### src/rtl/dds_synth_pkg.sv
// Shared types and constants for the polyphonic DDS sine synthesizer:
// sequencer states, the quarter-wave sine table, midscale and note increments.
package dds_synth_pkg;

  typedef enum logic [1:0] {
    IDLE   = 2'd0,
    PHASE  = 2'd1,
    LOOKUP = 2'd2,
    OUT    = 2'd3
  } state_t;

  localparam logic [7:0] MIDSCALE = 8'h80;

  // Phase increments per sample for a 50 MHz clock divided by 1024, 20-bit phase
  localparam logic [19:0] NOTE_INC_C5  = 20'd11237;
  localparam logic [19:0] NOTE_INC_CS5 = 20'd11905;
  localparam logic [19:0] NOTE_INC_D5  = 20'd12613;
  localparam logic [19:0] NOTE_INC_DS5 = 20'd13363;
  localparam logic [19:0] NOTE_INC_E5  = 20'd14157;
  localparam logic [19:0] NOTE_INC_F5  = 20'd14999;
  localparam logic [19:0] NOTE_INC_FS5 = 20'd15891;
  localparam logic [19:0] NOTE_INC_G5  = 20'd16836;
  localparam logic [19:0] NOTE_INC_GS5 = 20'd17837;
  localparam logic [19:0] NOTE_INC_A5  = 20'd18898;
  localparam logic [19:0] NOTE_INC_AS5 = 20'd20022;
  localparam logic [19:0] NOTE_INC_B5  = 20'd21212;
  localparam logic [19:0] NOTE_INC_C6  = 20'd22473;

  // round(127 * sin(pi/2 * i / 64)) for i = 0..63
  localparam logic [7:0] QSINE [64] = '{
    8'd0,   8'd3,   8'd6,   8'd9,   8'd12,  8'd16,  8'd19,  8'd22,
    8'd25,  8'd28,  8'd31,  8'd34,  8'd37,  8'd40,  8'd43,  8'd46,
    8'd49,  8'd51,  8'd54,  8'd57,  8'd60,  8'd63,  8'd65,  8'd68,
    8'd71,  8'd73,  8'd76,  8'd78,  8'd81,  8'd83,  8'd85,  8'd88,
    8'd90,  8'd92,  8'd94,  8'd96,  8'd98,  8'd100, 8'd102, 8'd104,
    8'd106, 8'd107, 8'd109, 8'd111, 8'd112, 8'd113, 8'd115, 8'd116,
    8'd117, 8'd118, 8'd120, 8'd121, 8'd122, 8'd122, 8'd123, 8'd124,
    8'd125, 8'd125, 8'd126, 8'd126, 8'd126, 8'd127, 8'd127, 8'd127
  };

  function automatic logic [7:0] quarter_sine(input logic [5:0] idx);
    return QSINE[idx];
  endfunction

endpackage

### src/rtl/dds_quarter_sine_lut.sv
// Quarter-wave sine lookup with quadrant mirroring and negation; maps the
// top 2+LUT_ADDR_W phase bits to a signed sample.
module dds_quarter_sine_lut
  import dds_synth_pkg::*;
#(
  parameter int OUT_W      = 8,
  parameter int LUT_ADDR_W = 6
) (
  input  logic [LUT_ADDR_W+1:0]    phase_top,
  output logic signed [OUT_W-1:0]  value
);

  logic [1:0]              quad_s;
  logic [LUT_ADDR_W-1:0]   idx_s;
  logic signed [OUT_W-1:0] mag_s;

  // Odd quadrants run the table backwards, the lower half-wave is negated
  always_comb begin
    quad_s = phase_top[LUT_ADDR_W+1 -: 2];
    idx_s  = phase_top[LUT_ADDR_W-1:0];
    if (quad_s[0]) begin
      idx_s = ~idx_s;
    end else begin
      idx_s = phase_top[LUT_ADDR_W-1:0];
    end
    mag_s = signed'(OUT_W'(quarter_sine(idx_s)));
    if (quad_s[1]) begin
      value = -mag_s;
    end else begin
      value = mag_s;
    end
  end

endmodule

### src/rtl/dds_poly_sine_synth.sv
// Polyphonic DDS sine synthesizer: voices share one sine LUT in time slots and
// are mixed to one offset-binary sample. Optional envelope: DDS_SYNTH_ENVELOPE_EN.
module dds_poly_sine_synth
  import dds_synth_pkg::*;
#(
  parameter int NUM_VOICES = 4,
  parameter int OUT_W      = 8,
  parameter int PHASE_W    = 20,
  parameter int LUT_ADDR_W = 6,
  parameter int SAMPLE_DIV = 1024
) (
  input  logic                  clk,
  input  logic                  rst_n,
  input  logic                  cfg_valid,
  output logic                  cfg_ready,
  input  logic [3:0]            cfg_voice,
  input  logic [PHASE_W-1:0]    cfg_inc,
  input  logic                  cfg_gate,
  output logic [OUT_W-1:0]      sample_o,
  output logic                  sample_valid_o,
  output logic [NUM_VOICES-1:0] active_o
);

  localparam int VW    = (NUM_VOICES > 1) ? $clog2(NUM_VOICES) : 1;
  localparam int SHIFT = $clog2(NUM_VOICES);
  localparam int MIX_W = OUT_W + 4;
  localparam int DIV_W = $clog2(SAMPLE_DIV);

  if (SAMPLE_DIV < 2*NUM_VOICES+2) begin : g_bad_div
    $error("SAMPLE_DIV must be at least 2*NUM_VOICES+2");
  end
  if ((NUM_VOICES < 1) || (NUM_VOICES > 16) || ((NUM_VOICES & (NUM_VOICES-1)) != 0)) begin : g_bad_nv
    $error("NUM_VOICES must be a power of 2 in 1..16");
  end
  if ((OUT_W != 8) || (LUT_ADDR_W != 6)) begin : g_bad_lut
    $error("sine table is built for OUT_W=8, LUT_ADDR_W=6");
  end

  state_t                  state_r, state_s;
  logic [DIV_W-1:0]        div_r;
  logic [VW-1:0]           v_r;
  logic signed [MIX_W-1:0] mix_r, mix_next_s, contrib_s;
  logic [OUT_W-1:0]        sample_r, out_val_s;
  logic                    valid_r, ready_r;
  logic [PHASE_W-1:0]      inc_r   [NUM_VOICES];
  logic [PHASE_W-1:0]      phase_r [NUM_VOICES];
  logic [NUM_VOICES-1:0]   gate_r;
  logic                    tick_s, cfg_hit_s, advance_s;
  logic [VW-1:0]           cfg_sel_s;
  logic signed [OUT_W-1:0] lut_val_s;

  dds_quarter_sine_lut #(.OUT_W(OUT_W), .LUT_ADDR_W(LUT_ADDR_W)) u_lut (
    .phase_top (phase_r[v_r][PHASE_W-1 -: LUT_ADDR_W+2]),
    .value     (lut_val_s)
  );

  assign tick_s    = (div_r == DIV_W'(SAMPLE_DIV-1));
  assign cfg_hit_s = cfg_valid & ready_r & ({1'b0, cfg_voice} < 5'(NUM_VOICES));
  assign cfg_sel_s = cfg_voice[VW-1:0];

`ifdef DDS_SYNTH_ENVELOPE_EN
  logic [7:0]              env_r      [NUM_VOICES];
  logic [7:0]              env_step_s [NUM_VOICES];
  logic [NUM_VOICES-1:0]   active_r;
  logic signed [OUT_W+8:0] prod_s;

  // Linear attack/release step applied once per sample
  always_comb begin
    env_step_s = env_r;
    for (int i = 0; i < NUM_VOICES; i++) begin
      if (gate_r[i]) begin
        env_step_s[i] = (env_r[i] == 8'd255) ? 8'd255 : env_r[i] + 8'd1;
      end else begin
        env_step_s[i] = (env_r[i] == 8'd0) ? 8'd0 : env_r[i] - 8'd1;
      end
    end
  end

  assign prod_s    = lut_val_s * signed'({1'b0, env_r[v_r]});
  assign contrib_s = MIX_W'(prod_s >>> 8);
  assign advance_s = gate_r[v_r] | (env_r[v_r] != 8'd0);
  assign active_o  = active_r;
`else
  assign contrib_s = gate_r[v_r] ? MIX_W'(lut_val_s) : '0;
  assign advance_s = gate_r[v_r];
  assign active_o  = gate_r;
`endif

  assign mix_next_s = mix_r + contrib_s;
  assign out_val_s  = OUT_W'(mix_next_s >>> SHIFT) + OUT_W'(MIDSCALE);

  // Sequencer next state: one PHASE/LOOKUP pair per voice, then OUT
  always_comb begin
    state_s = state_r;
    case (state_r)
      IDLE:    if (tick_s) state_s = PHASE; else state_s = IDLE;
      PHASE:   state_s = LOOKUP;
      LOOKUP:  if (v_r == VW'(NUM_VOICES-1)) state_s = OUT; else state_s = PHASE;
      OUT:     state_s = IDLE;
      default: state_s = IDLE;
    endcase
  end

  // Divider, sequencer, mix accumulator and output registers
  always_ff @(posedge clk or negedge rst_n) begin
    if (!rst_n) begin
      div_r    <= '0;
      state_r  <= IDLE;
      v_r      <= '0;
      mix_r    <= '0;
      sample_r <= OUT_W'(MIDSCALE);
      valid_r  <= 1'b0;
      ready_r  <= 1'b1;
    end else begin
      div_r   <= tick_s ? '0 : div_r + DIV_W'(1);
      state_r <= state_s;
      valid_r <= (state_s == OUT);
      ready_r <= (state_s == IDLE);
      case (state_r)
        IDLE: begin
          if (tick_s) begin
            mix_r <= '0;
            v_r   <= '0;
          end
        end
        LOOKUP: begin
          mix_r <= mix_next_s;
          if (state_s == PHASE) v_r <= v_r + VW'(1);
        end
        default: ;
      endcase
      if (state_s == OUT) sample_r <= out_val_s;
    end
  end

  // Per-voice config, phase accumulators and (optionally) envelopes
  always_ff @(posedge clk or negedge rst_n) begin
    if (!rst_n) begin
      for (int i = 0; i < NUM_VOICES; i++) begin
        inc_r[i]   <= '0;
        phase_r[i] <= '0;
`ifdef DDS_SYNTH_ENVELOPE_EN
        env_r[i]   <= 8'd0;
`endif
      end
      gate_r <= '0;
`ifdef DDS_SYNTH_ENVELOPE_EN
      active_r <= '0;
`endif
    end else begin
      if (cfg_hit_s) begin
        inc_r[cfg_sel_s]  <= cfg_inc;
        gate_r[cfg_sel_s] <= cfg_gate;
      end
      if (state_r == PHASE) begin
        if (advance_s) phase_r[v_r] <= phase_r[v_r] + inc_r[v_r];
        else           phase_r[v_r] <= '0;
      end
`ifdef DDS_SYNTH_ENVELOPE_EN
      if (state_r == OUT) begin
        for (int i = 0; i < NUM_VOICES; i++) begin
          env_r[i]    <= env_step_s[i];
          active_r[i] <= (env_step_s[i] != 8'd0);
        end
      end
`endif
    end
  end

  assign cfg_ready      = ready_r;
  assign sample_o       = sample_r;
  assign sample_valid_o = valid_r;

endmodule

### config.mk
export PLATFORM = ihp-sg13g2
export DESIGN_NAME = dds_poly_sine_synth
export DESIGN_NICKNAME = d
export VERILOG_FILES = /design/src/rtl/dds_synth_pkg.sv /design/src/rtl/dds_quarter_sine_lut.sv /design/src/rtl/dds_poly_sine_synth.sv
export SDC_FILE = /design/constraint.sdc
export NUM_CORES = 1
export LEC_CHECK = 0
export BUFFER_PORTS_ARGS = -buffer_cell sg13g2_buf_2
export CELL_PAD_IN_SITES_DETAIL_PLACEMENT = 1
export CELL_PAD_IN_SITES_GLOBAL_PLACEMENT = 1
export CORE_MARGIN = 20
export CORE_UTILIZATION = 46
export DETAILED_ROUTE_END_ITERATION = 7
export PLACE_DENSITY_LB_ADDON = 0.25
export SKIP_LAST_GASP = 1
export SYNTH_ARGS = -nofsm -noshare
export SYNTH_HDL_FRONTEND = slang
export SYNTH_SLANG_ARGS = --single-unit
export TNS_END_PERCENT = 5
### constraint.sdc
create_clock -name clk -period 3.04 [get_ports clk]
set_clock_uncertainty 0.15 [all_clocks]
set_input_delay 0.304 -clock clk [delete_from_list [all_inputs] [get_ports clk]]
set_output_delay 0.304 -clock clk [all_outputs]
set_load 0.005 [all_outputs]
==> impl_results.md, run 1 <==
- Run status: complete, but fails checks
- Failing checks: fanout limit, setup timing
- Combinational cell fraction of total power: 7.6%
- Core box area: 44200 um^2
- Synthesis-to-layout area growth: 19.0%
- Setup crit end kind: flop
- Vias in the first global route: around 10000
- Clock group share of total power: a little over a third
- Max-cap violation count: 0
- Die width: roughly 250 um
- Buffers added on ports: between 40 and 50
- Setup violators final: 27
- Critical-path top delay cell: mux4_1
- Switch Pwr: about 1.1 mW
- Largest net degree at the start of global routing: 17
- Crit path max fanout: 8
- Iteration count of the initial detailed-routing pass: 5
- Root buffer cell: buf_8
- Die H: around 250 um
- Simple-gate portion of the synthesized area: roughly 16%
- Routed length on Metal4: approximately 730 um
- Post-layout net count: ~1500
- Row count: 55
- Largest stage delay, worst path: between 0.2 and 0.25 ns
- Tap Cells: 0
- Crit path launch: v_r[0]
- Placed cell count: around 1400
- Sw frac: 16.7%
- RSZ-0062 raised after global routing: true
- Top-level I/O count: 42
- Rel. slew slack: between 70% and 80%
- Fin Hold WS: 0.129 ns
- Synth Register Bits: about 200
- Mux share of post-synthesis cell area: between 15 and 20%
- Yosys top cell by area: dfrbpq_1
- Seq pwr share: between 50% and 60%
- Delay-heaviest family, CP: simple AND/OR/NAND/NOR gates
- Top cell type's share of synthesized area: a little under half
- Share of post-route cells with drive strength above 1: 12.4%
- Main combinational cell family by area after synthesis: simple AND/OR/NAND/NOR gates
- CP Cell Sequence: buf_8, buf_8, mux4_1, buf_8, buf_2, nor2b_2, buf_1, a22oi_1, a21oi_1, a22oi_1, and2_2, or4_1, nand4_1, buf_4, nor4_2, buf_2, nor4_2, or4_1, buf_2, nand3_1, buf_4, a21o_1, o21ai_1, a22oi_1
- PD cells: approximately 280 nW/um^2
- Commonest non-fill, non-tap cell in the layout: buf_1
- Worst setup SP type: flop
- WL Metal3: approximately 18000 um
- Post-DP HPWL: about 33000 um
- Via/cell ratio: ~6.5
- Worst-margin pin slew: around 0.53 ns
- Antenna Nets Post-Route: 0
- FF-to-FF End: mix_r[9]
- Fill count: 2863
- # diodes: 0
- Maximum vdd drop: between 8 and 9 mV
- Drt wl/cell: approximately 29 um
- Antenna violations before repair: 0
- Reg2reg path depth: 24
- Gr ovfl total: 0
- Critical R2R Launch: v_r[0]
- Detailed-route via count: between 9000 and 10000
- Period minus WS final: between 3 and 4 ns
- Post-synth top flop: dfrbpq_1
- XOR/XNOR share of the synthesized area: approximately 4.2%
- Register area share after synthesis: 46.5%
- Clk Latency, worst-skew pair: around 0.4 ns
- Final hold viol count: 0
- Fin crit share: 106%
- Worst setup endpoint: mix_r[9]
- H-tree levels: 5
- Final cell count without fillers: between 1000 and 1500
- First-pass GRT wire length: 69900 um
- Lkg Pwr: 1230 nW
- Most frequent cells in the layout: buf_1, dfrbpq_1, o21ai_1, nand2_1, mux2_1
- Synth top area cells: dfrbpq_1, mux2_1, mux4_1, o21ai_1, nand2_1
- Final slew viol count: 0
- TritonCTS Buffers: 49
- Netlist cell types: a little over 40
- Number of max-fanout violations in the final report: 1
- Min-Delay Path Class: flop to flop
- Initial Utilization: a little under half
- RePlAce Congestion: between 0.4 and 0.5
- Total track usage: 9.04%
- Synthesized net count: 1194
- TritonCTS clock tree: built
- Stages on the worst setup path: 24
- Synth Instances: 1166
- Max Freq: between 300 and 400 MHz
- Avg Inst Size Synth: about 18 um^2
- Pint: approximately 5.7 mW
- Req. time, crit path: 3.14 ns
- # DRC: 0
- Clock sinks: between 150 and 200
- Mapped Area: about 21000 um^2
- Routed WL: approximately 44000 um
- Metal2 Wirelength: approximately 25000 um
- Synth warn: 1
- Flop2flop setup slack: -0.18 ns
- CTS Buffer Depth: 3
- CP bufs+invs: 9
- Clock-pin slew of the registers on the worst-case setup and hold paths: roughly 0.030 ns
- 1st-iter DRT viols: between 400 and 500
- Die ar.: roughly 64000 um^2
- Post-synthesis compound-gate area fraction: around 11%
- CP Class: flop to flop
- Min setup slack post-route: -0.183 ns
- Arrival @ worst endpoint: between 3 and 4 ns
worst min-delay path by stage:
stage | startpoint | end | slack (ns) | cells after the start
3_3_place_gp | sample_o[1] | sample_o[1] | 0.12 | 2
3_5_place_dp | sample_o[1] | sample_o[1] | 0.13 | 2
4_1_cts | rst_n | active_o[3] | 0.01 | 1
5_1_grt | phase_r[64] | phase_r[64] | 0.15 | 2
2_1_floorplan | div_r[0] | div_r[0] | 0.11 | 1
6_report | phase_r[66] | phase_r[66] | 0.13 | 2
layer usage:
metal	global-route usage (%)	part of all wire (%)
Metal5	0	0
Metal4	0.0406	1.7
Metal3	13.7	42
Metal2	23.5	56
repair_timing:
item,4_1_cts,5_1_grt
pin swaps,19,15
gates resized for setup,15,8
endpoints found under the setup margin,39,50
hold endpoints to repair,84,2
hold buffers,21,1
setup buffers,24,6
gates cloned,0,0
metrics by stage:
step	power [mW]	utilization [%]	setup WS [ns]	setup TNS, ns	instance area [um^2]
2_1_floorplan	4.26	-	0.106	0	20800
3_3_place_gp	4.44	51.1	-0.167	-1.27	22600
3_5_place_dp	4.46	51.1	-0.235	-2.29	22600
4_1_cts	6.85	55.9	-0.146	-2.61	24700
5_1_grt	7.03	56.1	-0.396	-12.20	24800
6_report	6.83	56.1	-0.183	-1.71	24800
power groups by stage:
stage	Sequential (mW)	Clock (mW)	Combinational, mW
2_1_floorplan	3.93	0	0.335
3_3_place_gp	3.96	0	0.479
6_report	3.94	2.38	0.516
4_1_cts	3.94	2.40	0.517
3_5_place_dp	3.97	0	0.493
5_1_grt	3.96	2.50	0.564
cells by family after synthesis:
family,after synthesis
buf+inv,131
simple gates,393
mux,137
flops,198
xor+xnor,61
compound gates,246
worst min-delay path, cell delays in order (launching register included):
cell	delay [ns]
dfrbpq_1	0.17
nand2_1	0.03
o21ai_1	0.04
state kept, by name, indices dropped and copies added (netlist names):
name	count
sample_valid_o	1
mix_r	10
state_r	2
phase_r	80
div_r	10
sample_o	8
active_o	4
cfg_ready	1
v_r	2
inc_r	80
cell usage after synthesis, types with 5 or more instances:
| cell type | number |
|---|---|
| mux2_1 | 94 |
| buf_8 | 10 |
| or2_1 | 17 |
| buf_2 | 19 |
| a221oi_1 | 8 |
| buf_4 | 9 |
| a21o_1 | 13 |
| inv_1 | 32 |
| nor2b_1 | 22 |
| nor2_1 | 52 |
| a22oi_1 | 21 |
| dfrbpq_1 | 198 |
| nor4_1 | 6 |
| and2_1 | 22 |
| xnor2_1 | 46 |
| or4_1 | 5 |
| nor3_1 | 21 |
| o21ai_1 | 157 |
| buf_1 | 56 |
| nand4_1 | 12 |
| nand3_1 | 38 |
| mux4_1 | 42 |
| xor2_1 | 15 |
| nand2b_1 | 20 |
| nand2_1 | 155 |
| a21oi_1 | 45 |
layout make-up:
| class | count | area, um^2 | share of cell area (%) |
|---|---|---|---|
| repair buffers | 371 | 3370 | 13.6 |
| clock inverters | 6 | 32.7 | 0.132 |
| multi-input cells | 837 | 9990 | 40.3 |
| flip-flops and latches | 198 | 9700 | 39.1 |
| clock buffers | 49 | 1500 | 6.06 |
| inverters | 36 | 207 | 0.834 |
Power figures use the tool's default switching activity.
==> run 2, diff against run 1 <==
CORE_UTILIZATION = 47   (was 46)
SYNTH_HIERARCHICAL = 1   (was default)
==> impl_results.md, run 2 <==
- Run status: complete, but fails checks
- Failing checks: fanout limit, setup timing
- Max Freq: between 300 and 400 MHz
- CP Cell Sequence: buf_2, mux4_1, buf_8, nand2b_1, buf_8, a22oi_1, o21ai_1, a221oi_1, a21oi_2, nand3_1, nand2_1, xor2_1, o21ai_1, nor2_1, o21ai_1, nand4_1, buf_2, o21ai_1, nand3_1, a21oi_2, mux2_1, xnor2_1, o21ai_1
- CP Class: flop to flop
- Maximum vdd drop: a little under 4 mV
- 1st-iter DRT viols: 496
- Critical-path top delay cell: dfrbpq_2
- Antenna violations before repair: 0
- Placed cell count: approximately 1400
- Antenna Nets Post-Route: 0
- Synth Instances: about 1100
- First-pass GRT wire length: 68900 um
- CTS Buffer Depth: 3
- Clock sinks: ~200
- Iteration count of the initial detailed-routing pass: 4
- Clock group share of total power: 34.4%
- TritonCTS clock tree: built
- Number of max-fanout violations in the final report: 1
- Top flop regs: inc_r: 80 flops, phase_r: 80 flops
- Vias in the first global route: 10200
- Seq pwr share: a little under three fifths
- Delay-heaviest family, CP: compound AO/OA/AOI/OAI gates
- Synth top area cells: dfrbpq_1, mux2_1, mux4_1, o21ai_1, nand2_1
- Final cell count without fillers: between 1000 and 1500
- Root buffer cell: buf_8
- Core box area: about 44000 um^2
- Top-level I/O count: 42
- Crit path max fanout: 8
- Initial Utilization: between 40% and 50%
- Total track usage: ~9.2%
- Die H: ~250 um
- Largest net degree at the start of global routing: 17
- Max-cap violation count: 0
- Top cells by count, synth: dfrbpq_1, o21ai_1, nand2_1
- Combinational cell fraction of total power: 8.6%
- Metal4 Track Usage GR: less than 1%
- Avg Inst Size Synth: around 18 um^2
- Lkg Pwr: roughly 1200 nW
- Commonest non-fill, non-tap cell in the layout: buf_1
- Min setup slack post-route: -0.274 ns
- Pint: between 5 and 6 mW
- PD cells: between 200 and 300 nW/um^2
- TritonCTS Buffers: just under 50
- Worst-margin pin slew: about 0.67 ns
- Synth Register Bits: 198
- Most used routing layer: Metal2
- Finished Cell Area: 24800 um^2
- Synth warn: 4
- Sw frac: 17.3%
- Die ar.: between 60000 and 70000 um^2
- Yosys top cell by area: dfrbpq_1
- Clk Latency, worst-skew pair: between 0.3 and 0.4 ns
- Most numerous cell in the Yosys netlist: dfrbpq_1
- Req. time, crit path: ~3.1 ns
- Metal3 usage: 13.9%
- Share of post-route cells with drive strength above 1: approximately 12%
- CP bufs+invs: 4
- Routed WL: 43600 um
- Most frequent cells in the layout: buf_1, dfrbpq_1, o21ai_1, nand2_1, mux2_1
- Final hold viol count: 0
- H-tree levels: 5
- Synthesis-to-layout area growth: 18.0%
- Post-DP HPWL: 32400 um
- Row count: between 50 and 60
- Arrival @ worst endpoint: about 3.4 ns
- Setup crit end kind: flop
- Clock-pin slew of the registers on the worst-case setup and hold paths: 0.03 ns
- Worst setup SP type: flop
- Period minus WS final: ~3.3 ns
- Synthesized net count: between 1000 and 1500
- Rel. slew slack: 73.4%
- Fin crit share: 109%
- # diodes: 0
- Detailed-route via count: 9566
- RSZ-0062 raised after global routing: true
- Most frequent CP cell: o21ai_1
- Netlist cell types: 36
- Top cell type's share of synthesized area: about 46%
- Register area share after synthesis: 46.1%
- Drt wl/cell: between 20 and 30 um
- Mapped Area: between 20000 and 25000 um^2
- Tap Cells: 0
- Setup violators final: 42
- Min-Delay Path Class: primary input to flop
- Placed Area: 22500 um^2
- Switch Pwr: approximately 1.2 mW
- Via/cell ratio: 6.51
- Post-layout net count: ~1500
- Metal2 Use GR: around a quarter
- # DRC: 0
- Buffers added on ports: approximately 40
- Largest stage delay, worst path: roughly 0.23 ns
- Final slew viol count: 0
- Die width: 251 um
- RePlAce Congestion: between 0.5 and 0.6
- Gr ovfl total: 0
- Total power: ~6.9 mW
- Post-synth top flop: dfrbpq_1
==> run 2: changes by cell type in the layout (fill, tap and decap cells not counted), sizes merged, moves of 8 or more <==
cell and delta:
inv +16, buf -15, a221oi +14, nand2 -13, mux2 +10, xor2 +10, nor3 -9, nand3 -8
==> run 2: kinds of logic (layout without fill, tap and decap cells) <==
kind of cell | after synthesis | after routing | share of synthesized area (%)
compound gates | 252 | 252 | 12.0
xor+xnor | 74 | 74 | 5.11
buf+inv | 136 | 463 | 6.81
flops | 198 | 198 | 46.1
mux | 145 | 145 | 16.3
simple gates | 337 | 337 | 13.7
==> run 2: stage by stage <==
| stage | setup WS [ns] | TNS [ns] | util (%) | hold slack, ns |
|---|---|---|---|---|
| after detailed placement | -0.308 | -5.51 | 51.3 | 0.125 |
| final | -0.274 | -5.54 | 56.5 | 0.0848 |
| after global placement | -0.241 | -3.74 | 51.3 | 0.119 |
| after global routing | -0.480 | -17.50 | 56.5 | 0.0555 |
| after CTS | -0.221 | -5.13 | 56.1 | 0.0451 |
| after floorplan | -0.273 | -2.06 | - | 0.109 |
==> run 2: final timing paths <==
kind,from,to,slack [ns],depth (start not counted)
setup / recovery,v_r[1],sample_o[7],-0.27,23
hold / removal,cfg_voice[0],inc_r[48],0.08,3
setup reg to reg,v_r[1],sample_o[7],-0.27,23
hold reg to reg,sample_o[2],sample_o[2],0.13,2
max in group asynchronous,rst_n,phase_r[75],1.39,6
min in group asynchronous,rst_n,inc_r[3],0.39,2
==> run 2: worst reg2reg max path, stage by stage, from the launching register on <==
cell and delay [ns]:
dfrbpq_2 0.23, buf_2 0.11, mux4_1 0.23, buf_8 0.10, nand2b_1 0.22, buf_8 0.14
a22oi_1 0.09, o21ai_1 0.07, a221oi_1 0.21, a21oi_2 0.08, nand3_1 0.07, nand2_1 0.07
xor2_1 0.12, o21ai_1 0.13, nor2_1 0.06, o21ai_1 0.12, nand4_1 0.13, buf_2 0.12
o21ai_1 0.07, nand3_1 0.14, a21oi_2 0.12, mux2_1 0.21, xnor2_1 0.11, o21ai_1 0.08
==> run 2: cell type report <==
cell class                 instances  area (um^2)
clock buffer                      50         1510
clock inverter                     6         32.7
fill                            2772        19100
inverter                          52          283
multi-input combinational        808         9960
sequential                       198         9700
timing repair buffer             355         3310
==> run 2: layer usage <==
layer | vias up | routed length [um] | part of all wire (%)
Metal1 | 4867 | - | -
Metal5 | - | 0 | 0
Metal2 | 4544 | 24400 | 56
Metal4 | 0 | 1020 | 2.3
Metal3 | 155 | 18200 | 42
==> run 2: power by group through the flow <==
stage | Clock, mW | Combinational, mW | Sequential (mW)
after global routing | 2.52 | 0.651 | 3.96
after CTS | 2.40 | 0.596 | 3.94
after global placement | 0 | 0.548 | 3.96
after floorplan | 0 | 0.384 | 3.93
final | 2.38 | 0.595 | 3.94
after detailed placement | 0 | 0.569 | 3.97
==> run 2: what timing repair did <==
item                       CTS  global route
resized for setup            6            19
setup endpoints to repair   41            64
hold buffers                22             0
hold endpoints to repair    82             0
setup buffers               18             6
pin swaps                    9            15
